`config.mk`:
```
export PLATFORM = ihp-sg13g2
export DESIGN_NAME = edge_pulse_gen_flat
export DESIGN_NICKNAME = d
export VERILOG_FILES = /design/src/rtl/edge_pulse_if.sv /design/src/rtl/edge_pulse_gen.sv /design/src/flat_wrapper.sv
export SDC_FILE = /design/constraint.sdc
export NUM_CORES = 1
export LEC_CHECK = 0
export ABC_AREA = 1
export CAP_MARGIN = 0
export CORE_UTILIZATION = 30
export DETAILED_ROUTE_END_ITERATION = 6
export DONT_BUFFER_PORTS = 1
export PLACE_DENSITY = 0.48
export SLEW_MARGIN = 10
export SYNTH_ARGS = -nofsm -noshare
export SYNTH_HDL_FRONTEND = slang
export SYNTH_SLANG_ARGS = --single-unit
export TNS_END_PERCENT = 20
```
`constraint.sdc`:
```
create_clock -name clk -period 1.55 [get_ports clk]
set_input_delay 0 -clock clk [delete_from_list [all_inputs] [get_ports clk]]
set_output_delay 0 -clock clk [all_outputs]
set_load 0.005 [all_outputs]
```
`src/rtl/edge_pulse_if.sv`:
```
// Request/response bundle for edge_pulse_gen: edge commands in, generated level and strobes out.
// 'state' mirrors the generator FSM so checkers can bind to it without reaching into the design.
interface edge_pulse_if;
    logic       pos_req;
    logic       neg_req;
    logic       sig_out;
    logic       tx_pos;
    logic       tx_neg;
    logic       busy;
    logic       req_drop;
    logic [1:0] state;

    modport master (
        output pos_req, neg_req,
        input  sig_out, tx_pos, tx_neg, busy, req_drop, state
    );

    modport slave (
        input  pos_req, neg_req,
        output sig_out, tx_pos, tx_neg, busy, req_drop, state
    );
endinterface

```
`src/rtl/edge_pulse_gen.sv`:
```
// Turns single-cycle rise/fall request strobes into a level on sig_out that dwells at least
// HOLD_CYC cycles per level; one opposite-direction request can be queued during a hold.
module edge_pulse_gen #(
    parameter int HOLD_CYC = 4,
    parameter int CNT_W    = 8
) (
    input  logic         clk,
    input  logic         rst,
    edge_pulse_if.slave  bus
);

    localparam logic [1:0] IDLE_LO = 2'd0;
    localparam logic [1:0] HOLD_HI = 2'd1;
    localparam logic [1:0] IDLE_HI = 2'd2;
    localparam logic [1:0] HOLD_LO = 2'd3;

    localparam logic [1:0] PEND_NONE = 2'd0;
    localparam logic [1:0] PEND_RISE = 2'd1;
    localparam logic [1:0] PEND_FALL = 2'd2;

    // The transition cycle itself is the first dwell cycle, so the count starts one short.
    localparam logic [CNT_W-1:0] RELOAD = CNT_W'(HOLD_CYC - 1);

    logic [1:0]       state, state_nx;
    logic [1:0]       pend, pend_nx, pend_eval;
    logic [CNT_W-1:0] cnt, cnt_nx;
    logic             sig_q, sig_nx;
    logic             tx_pos_q, tx_pos_nx;
    logic             tx_neg_q, tx_neg_nx;
    logic             busy_q;
    logic             drop_q;
    logic             conflict, pos_ok, neg_ok;

    assign conflict = bus.pos_req & bus.neg_req;
    assign pos_ok   = bus.pos_req & ~conflict;
    assign neg_ok   = bus.neg_req & ~conflict;

    always_comb begin
        state_nx  = state;
        pend_nx   = pend;
        pend_eval = pend;
        cnt_nx    = cnt;
        sig_nx    = sig_q;
        tx_pos_nx = 1'b0;
        tx_neg_nx = 1'b0;
        case (state)
            IDLE_LO: begin
                if (pos_ok) begin
                    sig_nx    = 1'b1;
                    tx_pos_nx = 1'b1;
                    cnt_nx    = RELOAD;
                    pend_nx   = PEND_NONE;
                    state_nx  = HOLD_HI;
                end
            end
            IDLE_HI: begin
                if (neg_ok) begin
                    sig_nx    = 1'b0;
                    tx_neg_nx = 1'b1;
                    cnt_nx    = RELOAD;
                    pend_nx   = PEND_NONE;
                    state_nx  = HOLD_LO;
                end
            end
            HOLD_HI: begin
                // The request is folded into pending before the exit decision below.
                if (neg_ok)      pend_eval = PEND_FALL;
                else if (pos_ok) pend_eval = PEND_NONE;
                if (cnt == '0) begin
                    pend_nx = PEND_NONE;
                    if (pend_eval == PEND_FALL) begin
                        sig_nx    = 1'b0;
                        tx_neg_nx = 1'b1;
                        cnt_nx    = RELOAD;
                        state_nx  = HOLD_LO;
                    end else begin
                        state_nx  = IDLE_HI;
                    end
                end else begin
                    cnt_nx  = cnt - 1'b1;
                    pend_nx = pend_eval;
                end
            end
            default: begin
                if (pos_ok)      pend_eval = PEND_RISE;
                else if (neg_ok) pend_eval = PEND_NONE;
                if (cnt == '0) begin
                    pend_nx = PEND_NONE;
                    if (pend_eval == PEND_RISE) begin
                        sig_nx    = 1'b1;
                        tx_pos_nx = 1'b1;
                        cnt_nx    = RELOAD;
                        state_nx  = HOLD_HI;
                    end else begin
                        state_nx  = IDLE_LO;
                    end
                end else begin
                    cnt_nx  = cnt - 1'b1;
                    pend_nx = pend_eval;
                end
            end
        endcase
    end

    // A conflicting pair only masks the requests; an ongoing dwell keeps counting.
    always_ff @(posedge clk or posedge rst) begin
        if (rst) begin
            state    <= IDLE_LO;
            pend     <= PEND_NONE;
            cnt      <= '0;
            sig_q    <= 1'b0;
            tx_pos_q <= 1'b0;
            tx_neg_q <= 1'b0;
            busy_q   <= 1'b0;
            drop_q   <= 1'b0;
        end else begin
            state    <= state_nx;
            pend     <= pend_nx;
            cnt      <= cnt_nx;
            sig_q    <= sig_nx;
            tx_pos_q <= tx_pos_nx;
            tx_neg_q <= tx_neg_nx;
            busy_q   <= (state_nx == HOLD_HI) || (state_nx == HOLD_LO);
            drop_q   <= conflict;
        end
    end

    assign bus.sig_out  = sig_q;
    assign bus.tx_pos   = tx_pos_q;
    assign bus.tx_neg   = tx_neg_q;
    assign bus.busy     = busy_q;
    assign bus.req_drop = drop_q;
    assign bus.state    = state;

endmodule
```
`src/flat_wrapper.sv`:
```
// flat-port wrapper written by rule: the top's interface ports become plain ports
module edge_pulse_gen_flat 
#(
    parameter int HOLD_CYC = 4,
    parameter int CNT_W    = 8
)
  (clk, rst, bus_pos_req, bus_neg_req, bus_sig_out, bus_tx_pos, bus_tx_neg, bus_busy, bus_req_drop, bus_state);
  edge_pulse_if bus_i ();
  input  logic clk;
  input  logic rst;
  input wire logic [$bits(bus_i.pos_req)-1:0] bus_pos_req;
  input wire logic [$bits(bus_i.neg_req)-1:0] bus_neg_req;
  output wire logic [$bits(bus_i.sig_out)-1:0] bus_sig_out;
  output wire logic [$bits(bus_i.tx_pos)-1:0] bus_tx_pos;
  output wire logic [$bits(bus_i.tx_neg)-1:0] bus_tx_neg;
  output wire logic [$bits(bus_i.busy)-1:0] bus_busy;
  output wire logic [$bits(bus_i.req_drop)-1:0] bus_req_drop;
  output wire logic [$bits(bus_i.state)-1:0] bus_state;
  assign bus_i.pos_req = bus_pos_req;
  assign bus_i.neg_req = bus_neg_req;
  assign bus_sig_out = bus_i.sig_out;
  assign bus_tx_pos = bus_i.tx_pos;
  assign bus_tx_neg = bus_i.tx_neg;
  assign bus_busy = bus_i.busy;
  assign bus_req_drop = bus_i.req_drop;
  assign bus_state = bus_i.state;
  edge_pulse_gen #(.HOLD_CYC(HOLD_CYC), .CNT_W(CNT_W)) u_core (.clk(clk), .rst(rst), .bus(bus_i));
endmodule
```
# Word-level counts from Yosys, hierarchy flattened
# Index checks and enable logic that the tools add are counted.
# word_totals
register_bits	17
input_bits	4
out_inout_bits	7
elab_cells	72
# classes
addsub	1
n_eq_ne	12
n_mux	38
n_bitwise	4
reduce_logical	9
# ops
operator	count
$mux W8	6
$mux W2	12
$pmux W8 S3	1
$mux W1	14
$pmux W2 S3	2
$logic_not A8 Y1	1
$ne A2 B1 Y1 const B	4
$sub A8 B1 Y8 const B	1
$eq A2 B1 Y1 const B	3
$eq A2 B2 Y1 const B	3
$reduce_and A6 Y1	1
$ne A5 B5 Y1 const B	1
$pmux W1 S2	2
$reduce_and A4 Y1	1
$reduce_bool A4 Y1	1
$and A1 B1 Y1	3
$ne A3 B3 Y1 const B	1
$pmux W1 S3	1
$reduce_bool A3 Y1	1
$reduce_or A3 Y1	1
$logic_not A2 Y1	1
$reduce_or A2 Y1	1
$logic_or A1 B1 Y1	1
$not A1 Y1	1

# Longest topological paths before layout
# Gate-level depths: netlist (run 1).
# logic_depth
word_depth	12
depth_mapped	12
mapped_depth_nobuf	12

# Least setup slack after synthesis (run 1)
# No wires, ideal clock.
# synth_path
kind	flip-flop to flip-flop
startpoint	register u_core.cnt[0]
endpoint	register u_core.cnt[2]
setup_ns	0.119
arrival_ns	1.007
required_ns	1.431
path_slack_ns	0.424
stages_incl_launch_ff	9
n_path_buf	1
path_cell_list	dfrbpq_1 nor2_2 nand4_1 nor3_2 nand2_2 nand2_2 buf_8 nand3_1 nand2b_1
# synth_via
elab_chain_len	3
# synth_rtl
element	line	text
start, declared	edge_pulse_gen.sv:26	logic [CNT_W-1:0] cnt, cnt_nx;
start signal, assigned	edge_pulse_gen.sv:119	cnt <= cnt_nx;
$sub A8 B1 Y8 or $logic_not A8 Y1 (tied branches)	--	
$mux W8, or another cell as far along	edge_pulse_gen.sv:87	if (cnt == '0) begin
$pmux W8 S3 or $reduce_and A4 Y1 (tied branches)	--	
# Several ways; a longest one is shown, not always the timed one.
# A chain may end at the register's enable or synchronous reset.

# Final worst setup path (run 1)
# layout_path
startpoint	register u_core.cnt[0]
endpoint	register u_core.cnt[0]
# The elaborated chain is that of the path after synthesis.

==> results.sh, run 1 <==
export IMPL_synthCells=111
export IMPL_end_kind="register"
export IMPL_worstHoldPathType="in -> reg"
export IMPL_wl_per_cell_um=20.3
export IMPL_post_route_period_util_pct=86.3
export IMPL_drt_iter0_drc=40
export IMPL_synth_distinct_cells=18
export IMPL_drive_above_1_share_pct=10.5
export IMPL_syn_area_per_cell_um2=14.2
export IMPL_syn_area_um2=1570
export IMPL_fmax_mhz=747
export IMPL_final_common_cell="nand2_1"
export IMPL_finalSetupTns_ps=0
export IMPL_fin_nets=130
export IMPL_h_tree_depth=2
export IMPL_clk_latency_ps=190
export IMPL_p_leak_uw=0.205
export IMPL_startpoint_type="register"
export IMPL_path_cells="nor2_2 > nand4_1 > nor3_2 > nand2_2 > nand2_2 > buf_2 > nand2_2 > nand2_1 > nand2_1"
export IMPL_worst_pin_slew_ps=219
export IMPL_place_area_um2=1580
export IMPL_routed_wl_um=2520
export IMPL_outcome="complete, no violations"
export IMPL_r2r_slack_ps=210
export IMPL_hpwlAfterDp_um=1820
export IMPL_crit_family="simple AND/OR/NAND/NOR gates"
export IMPL_grt_first_pass_wirelength_um=4220
export IMPL_cts_tree="built"
export IMPL_cp_arrival_ps=1410
export IMPL_timing_rr_end="u_core.cnt[0]$_DFFE_PP0P_"
export IMPL_dieWidth_um=107
export IMPL_cp_max_fo=8
export IMPL_start_util_pct=32.1
export IMPL_slowest_delay_ps=220
export IMPL_n_antenna_cell=0
export IMPL_drc_errors=0
export IMPL_critPathSlowestCell="dfrbpq_1"
export IMPL_cts_resized=0
export IMPL_rsz0062_at_grt="false"
export IMPL_fin_crit_ps=1340
export IMPL_taps=0
export IMPL_setup_ws_ps=212
export IMPL_reg2reg_depth=9
export IMPL_via_count=701
export IMPL_maxSlewViolCount=0
export IMPL_cts_buffers=5
export IMPL_crit_top_cell="nand2_2"
export IMPL_syn_num_nets=115
export IMPL_ys_ff_latch=16
export IMPL_holdPathEnd="u_core.pend[0]$_DFF_PP0_"
export IMPL_setup_viol=0
export IMPL_power_uw=782
export IMPL_coreArea_um2=4900
export IMPL_powerDensity_nw_per_um2=455
export IMPL_stdcell_area_um2=1720
export IMPL_relSlewSlack_pct=91.3
export IMPL_min_path_cells=4
export IMPL_grt_usage_pct=3.58
export IMPL_crit_reg2reg_launch="u_core.cnt[0]$_DFFE_PP0P_"
export IMPL_routed_via_density=5.65
export IMPL_cp_required_ps=1620
export IMPL_holdCritStartpoint="bus_pos_req"
export IMPL_worstSetupPathType="reg -> reg"
export IMPL_dpl_worst_slack_ps=180
export IMPL_gp_congestion=0.436
export IMPL_dieArea_um2=11500
export IMPL_fin_worst_skew_ps=7.21
export IMPL_finalHoldViolCount=0
export IMPL_pin_count=11
export IMPL_drv_fanout=0
export IMPL_portBuffers=0
export IMPL_ir_drop_mv=2.47
export IMPL_cap_violations=0
export IMPL_yosysWarnings=1
export IMPL_std_cell_rows=18
export IMPL_syn_to_final_growth_pct=9.11
export IMPL_grt_max_degree=9
export IMPL_overflow=0
export IMPL_path_clk_slew_ps=40
export IMPL_antenna_found_initial=0
export IMPL_crit_buf_inv=1
export IMPL_final_cell_mix="nand2_1, nand3_1, inv_1, dfrbpq_1"
export IMPL_die_h_um=107
export IMPL_clock_path_buffers=2
export IMPL_grt_pass1_vias=713
export IMPL_first_pass_iters=3
export IMPL_yosysSeqAreaShare_pct=49.8
export IMPL_cts_root_buffer="buf_4"
export IMPL_drtAntennaViolNets=0
export IMPL_clock_sinks=16
[cell usage after synthesis, drive strengths merged]
cell	instances	share of area, %
nor3	2	1.6
nor2b	1	0.58
o21ai	6	3.5
nand4	2	1.4
nor2	8	3.9
buf	2	2.0
nand3	18	10
and2	1	0.58
nand2b	7	4.0
dfrbpq	16	50
nand3b	1	0.81
a21oi	4	2.3
inv	16	5.5
nand2	27	14
[per-layer routing]
layer	GRT usage [%]	vias up	part of all wire, %	routed length [um]
Metal1	-	398	-	-
Metal2	8.99	297	52	1320
Metal3	5.71	6	45	1140
Metal4	0	0	2.3	57
Metal5	0	-	0	0
[how the worst max path moves through the flow]
stage               depth (start not counted)                       from                        end
floorplan                                   8  u_core.cnt[0]$_DFFE_PP0P_  u_core.cnt[2]$_DFFE_PP0P_
global placement                            9  u_core.cnt[0]$_DFFE_PP0P_  u_core.cnt[0]$_DFFE_PP0P_
detailed placement                          9  u_core.cnt[0]$_DFFE_PP0P_  u_core.cnt[0]$_DFFE_PP0P_
CTS                                         9  u_core.cnt[0]$_DFFE_PP0P_  u_core.cnt[0]$_DFFE_PP0P_
global route                                9  u_core.cnt[0]$_DFFE_PP0P_  u_core.cnt[0]$_DFFE_PP0P_
finish                                      9  u_core.cnt[0]$_DFFE_PP0P_  u_core.cnt[0]$_DFFE_PP0P_
[registers in the layout (all words and copies together), names as in the netlist]
| register | flops |
|---|---|
| u_core.bus.req_drop | 1 |
| u_core.pend | 2 |
| u_core.bus.sig_out | 1 |
| u_core.bus.tx_pos | 1 |
| u_core.bus.tx_neg | 1 |
| u_core.bus.busy | 1 |
| u_core.cnt | 8 |
| u_core.bus.state | 1 |
[cell type report]
class | instances | area (um2)
Fill cell | 326 | 3180
Sequential cell | 16 | 784
Multi-Input combinational cell | 77 | 671
Timing Repair Buffer | 10 | 102
Inverter | 16 | 87.1
Clock buffer | 5 | 72.6
[what timing repair did]
| item | in CTS | in global routing |
|---|---|---|
| endpoints found under the setup margin | 0 | 2 |
| hold buffers | 3 | 0 |
| setup buffers | 0 | 2 |
| hold endpoints to repair | 3 | 0 |
[through the flow]
stage,util (%),instances,hold slack (ps)
after floorplan,-,111,79.4
final,35.0,124,135
after CTS,34.7,122,130
after global placement,32.3,114,87.4
after global routing,35.0,124,145
after detailed placement,32.3,114,86.5
[tightest hold or removal path, stage by stage]
cell and delay (ps):
nand2_1 70, o21ai_1 80, nand3_1 60, nand3_1 70
[where the power goes]
| group | switching [uW] | internal [uW] | total, uW |
|---|---|---|---|
| registers | 1.43 | 540 | 541 |
| clock network | 98.4 | 118 | 217 |
| logic | 13.4 | 10.3 | 23.7 |
[logic make-up after synthesis]
family / count (synthesis) / share of synthesized area, %
DFF: 16 / 49.8
and+or+nand+nor: 67 / 36.9
buffers and inverters: 18 / 7.50
AOI/OAI and AO/OA: 10 / 5.77
(Power assumes the default switching activity.)
==> run 2, diff against run 1 <==
==> constraint.sdc (replaced) <==
create_clock -name clk -period 1.55 [get_ports clk]
set_input_delay 0 -clock clk [delete_from_list [all_inputs] [get_ports clk]]
set_output_delay 0 -clock clk [all_outputs]
set_load 0.01 [all_outputs]
==> results.sh, run 2 (same netlist as run 1, synthesis figures left out) <==
export IMPL_cts_root_buffer="buf_4"
export IMPL_grt_usage_pct=3.44
export IMPL_clock_path_buffers=2
export IMPL_cts_buffers=5
export IMPL_final_common_cell="nand2_1"
export IMPL_clock_sinks=16
export IMPL_slowest_delay_ps=220
export IMPL_path_cells="nor2_2 > nand4_1 > buf_2 > nor3_2 > nand2_2 > nand2_2 > buf_2 > nand2_2 > nand2_1 > nand2_1"
export IMPL_gp_congestion=0.436
export IMPL_finalSetupTns_ps=0
export IMPL_powerDensity_nw_per_um2=452
export IMPL_dieWidth_um=107
export IMPL_hpwlAfterDp_um=1820
export IMPL_holdCritStartpoint="bus_pos_req"
export IMPL_reg2reg_depth=10
export IMPL_cp_num_cells=10
export IMPL_syn_to_final_growth_pct=9.23
export IMPL_fmax_mhz=748
export IMPL_startpoint_type="register"
export IMPL_h_tree_depth=2
export IMPL_ir_drop_mv=1.64
export IMPL_post_route_period_util_pct=86.2
export IMPL_worstHoldPathType="in -> reg"
export IMPL_crit_path_start="u_core.cnt[0]$_DFFE_PP0P_"
export IMPL_cts_resized=0
export IMPL_fin_nets=130
export IMPL_cts_tree="built"
export IMPL_die_h_um=107
export IMPL_antenna_found_initial=0
export IMPL_cap_violations=0
export IMPL_finalHoldViolCount=0
export IMPL_grt_pass1_vias=674
export IMPL_crit_reg2reg_launch="u_core.cnt[0]$_DFFE_PP0P_"
export IMPL_outcome="complete, no violations"
export IMPL_grt_max_degree=9
export IMPL_first_pass_iters=4
export IMPL_start_util_pct=32.1
export IMPL_final_cell_mix="nand2_1, nand3_1, inv_1, dfrbpq_1"
export IMPL_cp_max_fo=8
export IMPL_fillers=333
export IMPL_worstSetupPathType="reg -> reg"
export IMPL_drive_above_1_share_pct=11.3
export IMPL_routed_via_density=5.80
export IMPL_cp_endpoint="u_core.cnt[0]$_DFFE_PP0P_"
export IMPL_path_clk_slew_ps=40
export IMPL_fin_crit_ps=1340
export IMPL_routed_wl_um=2500
export IMPL_maxSlewViolCount=0
export IMPL_relSlewSlack_pct=91.8
export IMPL_wl_per_cell_um=20.2
export IMPL_grt_first_pass_wirelength_um=3910
export IMPL_largest_register_ffs=8
export IMPL_std_cell_rows=18
export IMPL_layout_cells_non_filler=124
export IMPL_cp_arrival_ps=1400
export IMPL_coreArea_um2=4900
export IMPL_r2r_slack_ps=210
export IMPL_via_count=719
export IMPL_n_antenna_cell=0
export IMPL_drv_fanout=0
export IMPL_critPathSlowestCell="dfrbpq_1"
export IMPL_top_register="u_core.cnt"
export IMPL_p_leak_uw=0.203
export IMPL_dp_cells=114
export IMPL_setup_viol=0
export IMPL_worst_pin_slew_ps=207
export IMPL_crit_buf_inv=2
export IMPL_overflow=0
export IMPL_crit_family="simple AND/OR/NAND/NOR gates"
export IMPL_timing_rr_end="u_core.cnt[0]$_DFFE_PP0P_"
export IMPL_top_regs="u_core.cnt (8), u_core.pend (2)"
export IMPL_drt_iter0_drc=62
export IMPL_cp_required_ps=1620
export IMPL_rsz0062_at_grt="false"
export IMPL_clk_latency_ps=180
export IMPL_taps=0
export IMPL_crit_top_cell="nand2_2"
export IMPL_portBuffers=0
export IMPL_drtAntennaViolNets=0
export IMPL_dieArea_um2=11500
export IMPL_drc_errors=0
export IMPL_fin_worst_skew_ps=5.11
export IMPL_pin_count=11
export IMPL_end_kind="register"
[run 2: timing repair]
item	in CTS	in global routing
setup buffers	0	2
endpoints found under the setup margin	0	1
hold buffers	3	0
hold endpoints to repair	3	0
[run 2: worst min path at each step]
stage / cells past startpoint / to / slack, ps
floorplan: 2 / u_core.bus.req_drop$_DFF_PP0_ / 80
global route: 4 / u_core.pend[0]$_DFF_PP0_ / 170
finish: 4 / u_core.pend[0]$_DFF_PP0_ / 150
CTS: 4 / u_core.pend[0]$_DFF_PP0_ / 140
global placement: 2 / u_core.bus.req_drop$_DFF_PP0_ / 90
detailed placement: 2 / u_core.bus.req_drop$_DFF_PP0_ / 90
[run 2: cell type report]
type	instances	area (um2)	share of cell area, %
clock buffers	5	72.6	4.22
flip-flops and latches	16	784	45.6
multi-input cells	77	671	39.1
inverters	16	87.1	5.07
repair buffers	10	103	6.02
[run 2: metal layers]
layer | routed length [um] | global-route usage (%) | part of all wire (%) | up-vias
Metal5 | 0 | 0 | 0 | -
Metal4 | 112 | 0 | 4.5 | 0
Metal3 | 1110 | 5.45 | 45 | 20
Metal2 | 1280 | 8.69 | 51 | 302
Metal1 | - | - | - | 397
[run 2: power by group]
group	internal (uW)	switching [uW]
clock	118	92.9
combinational	10.3	13.4
sequential	540	1.85
[run 2: stage by stage]
stage                     power (uW)  area [um2]  worst slack (ps)  hold WS (ps)  util, %
after floorplan                  561        1570               423          79.4        -
after global placement           566        1580               121          85.7     32.3
after detailed placement         566        1580               141          89.7     32.3
after CTS                        787        1700               119           141     34.7
after global routing             810        1720               101           172     35.1
final                            776        1720               213           148     35.1
[run 2: tightest hold or removal path: cells and delay by family]
family,cells,cell delay [ps]
AOI/OAI and AO/OA,1,90
and+or+nand+nor,3,200
==> run 3, diff against run 2 <==
--- a/config.mk
+++ b/config.mk
@@ -6,12 +6,12 @@
 export NUM_CORES = 1
 export LEC_CHECK = 0
 export ABC_AREA = 1
+export BUFFER_PORTS_ARGS = -buffer_cell sg13g2_buf_2
 export CAP_MARGIN = 0
 export CORE_UTILIZATION = 30
 export DETAILED_ROUTE_END_ITERATION = 6
-export DONT_BUFFER_PORTS = 1
-export PLACE_DENSITY = 0.48
-export SLEW_MARGIN = 10
+export PLACE_DENSITY = 0.51
+export SLEW_MARGIN = 20
 export SYNTH_ARGS = -nofsm -noshare
 export SYNTH_HDL_FRONTEND = slang
 export SYNTH_SLANG_ARGS = --single-unit
==> constraint.sdc (replaced) <==
create_clock -name clk -period 1.7 [get_ports clk]
set_input_delay 0 -clock clk [delete_from_list [all_inputs] [get_ports clk]]
set_output_delay 0 -clock clk [all_outputs]
set_load 0.01 [all_outputs]
==> results.sh, run 3 (same netlist as run 1, synthesis figures left out) <==
export IMPL_dieArea_um2=11500
export IMPL_r2r_slack_ps=230
export IMPL_p_clk_share_pct=27.3
export IMPL_p_switching_uw=102
export IMPL_cap_violations=0
export IMPL_grt_usage_pct=3.33
export IMPL_pwr_share_comb_pct=3.3
export IMPL_grt_first_pass_wirelength_um=4030
export IMPL_fin_hold_ws_ps=37.4
export IMPL_grt_max_degree=9
export IMPL_timing_rr_end="u_core.cnt[4]$_DFFE_PP0P_"
export IMPL_drc_errors=0
export IMPL_drtAntennaViolNets=0
export IMPL_cts_root_buffer="buf_4"
export IMPL_cp_required_ps=1770
export IMPL_clock_path_buffers=2
export IMPL_cp_max_fo=8
export IMPL_cts_tree="built"
export IMPL_antenna_found_initial=0
export IMPL_n_antenna_cell=0
export IMPL_cts_buffers=5
export IMPL_clk_latency_ps=180
export IMPL_setup_viol=0
export IMPL_relSlewSlack_pct=91.0
export IMPL_h_tree_depth=2
export IMPL_overflow=0
export IMPL_wl_per_cell_um=19.0
export IMPL_largest_register_ffs=8
export IMPL_fin_crit_ps=1470
export IMPL_pin_count=11
export IMPL_cts_resized=0
export IMPL_finalSetupTns_ps=0
export IMPL_start_util_pct=32.1
export IMPL_via_count=706
export IMPL_dieWidth_um=107
export IMPL_taps=0
export IMPL_hpwlAfterDp_um=1910
export IMPL_seqPwrFrac_pct=69.3
export IMPL_fin_util_pct=36.1
export IMPL_reg2reg_depth=8
export IMPL_end_kind="register"
export IMPL_drv_fanout=0
export IMPL_fin_worst_skew_ps=4.79
export IMPL_top_register="u_core.cnt"
export IMPL_fmax_mhz=680
export IMPL_std_cell_rows=18
export IMPL_internal_power_uw=610
export IMPL_final_common_cell="nand2_1"
export IMPL_portBuffers=10
export IMPL_clock_sinks=16
export IMPL_fin_nets=136
export IMPL_drive_above_1_share_pct=16.9
export IMPL_worstHoldPathType="in -> async"
export IMPL_maxSlewViolCount=0
export IMPL_post_route_period_util_pct=86.5
export IMPL_syn_to_final_growth_pct=12.3
export IMPL_worstSetupPathType="reg -> reg"
export IMPL_crit_reg2reg_launch="u_core.cnt[0]$_DFFE_PP0P_"
export IMPL_top_regs="u_core.cnt (8), u_core.pend (2)"
export IMPL_final_cell_mix="nand2_1, nand3_1, inv_1, dfrbpq_1, buf_2"
export IMPL_outcome="complete, no violations"
export IMPL_cp_arrival_ps=1540
export IMPL_startpoint_type="register"
export IMPL_grt_pass1_vias=732
export IMPL_p_leak_uw=0.198
export IMPL_drt_iter0_drc=26
export IMPL_coreArea_um2=4900
export IMPL_path_clk_slew_ps=40
export IMPL_die_h_um=107
export IMPL_routed_via_density=5.43
export IMPL_power_share_switching_pct=14.3
export IMPL_first_pass_iters=4
export IMPL_ir_drop_mv=1.63
export IMPL_powerDensity_nw_per_um2=403
export IMPL_worst_pin_slew_ps=226
export IMPL_rsz0062_at_grt="false"
export IMPL_gp_congestion=0.436
export IMPL_finalHoldViolCount=0
export IMPL_routed_wl_um=2470
[run 3: cell count changes in the layout (fill, tap and decap cells not counted)]
cell / delta
buf_1: -1
dlygate4sd3_1: -1
buf_2: +8
[run 3: cell type report]
type | instances | area [um2]
Fill cell | 341 | 3130
Clock buffer | 5 | 72.6
Sequential cell | 16 | 784
Timing Repair Buffer | 16 | 152
Inverter | 16 | 87.1
Multi-Input combinational cell | 77 | 671
[run 3: worst max-delay path, stage by stage (launching register included)]
cell	delay [ps]
dfrbpq_1	230
nor2_2	110
nand4_1	220
nor3_2	200
nand2_2	130
nand2_2	100
buf_1	180
nand3_1	120
nand2b_1	60
[run 3: per-stage QoR]
step / cell area [um2] / power (uW) / cells / worst slack, ps
floorplan: 1570 / 511 / 111 / 573
CTS: 1770 / 718 / 130 / 223
detailed placement: 1660 / 519 / 123 / 249
global route: 1770 / 736 / 130 / 32.0
finish: 1770 / 712 / 130 / 230
global placement: 1660 / 520 / 123 / 227
[run 3: worst max-delay path by stage]
stage,startpoint,end,slack [ps],cells past startpoint
after CTS,u_core.cnt[0]$_DFFE_PP0P_,u_core.cnt[4]$_DFFE_PP0P_,220,8
after global placement,u_core.cnt[0]$_DFFE_PP0P_,u_core.cnt[1]$_DFFE_PP0P_,230,9
after floorplan,u_core.cnt[0]$_DFFE_PP0P_,u_core.cnt[2]$_DFFE_PP0P_,570,8
final,u_core.cnt[0]$_DFFE_PP0P_,u_core.cnt[4]$_DFFE_PP0P_,230,8
after global routing,u_core.cnt[0]$_DFFE_PP0P_,u_core.cnt[1]$_DFFE_PP0P_,30,9
after detailed placement,u_core.cnt[0]$_DFFE_PP0P_,u_core.cnt[4]$_DFFE_PP0P_,250,8
[run 3: per-layer routing]
layer | track usage (%) | vias up | wire length [um]
Metal5 | 0 | - | 0
Metal4 | 0 | 0 | 6
Metal3 | 5.35 | 5 | 1120
Metal2 | 8.30 | 294 | 1350
Metal1 | - | 407 | -
[run 3: power groups by stage]
stage	Clock, uW	Sequential [uW]	Combinational, uW
finish	195	494	23.7
global route	217	493	26.0
CTS	201	493	23.9
detailed placement	0	498	21.2
global placement	0	498	21.3
floorplan	0	498	13.2
[run 3: repair_timing]
item,CTS,global route
endpoints found under the hold margin,1,0
hold buffers,2,0
setup buffers,0,0
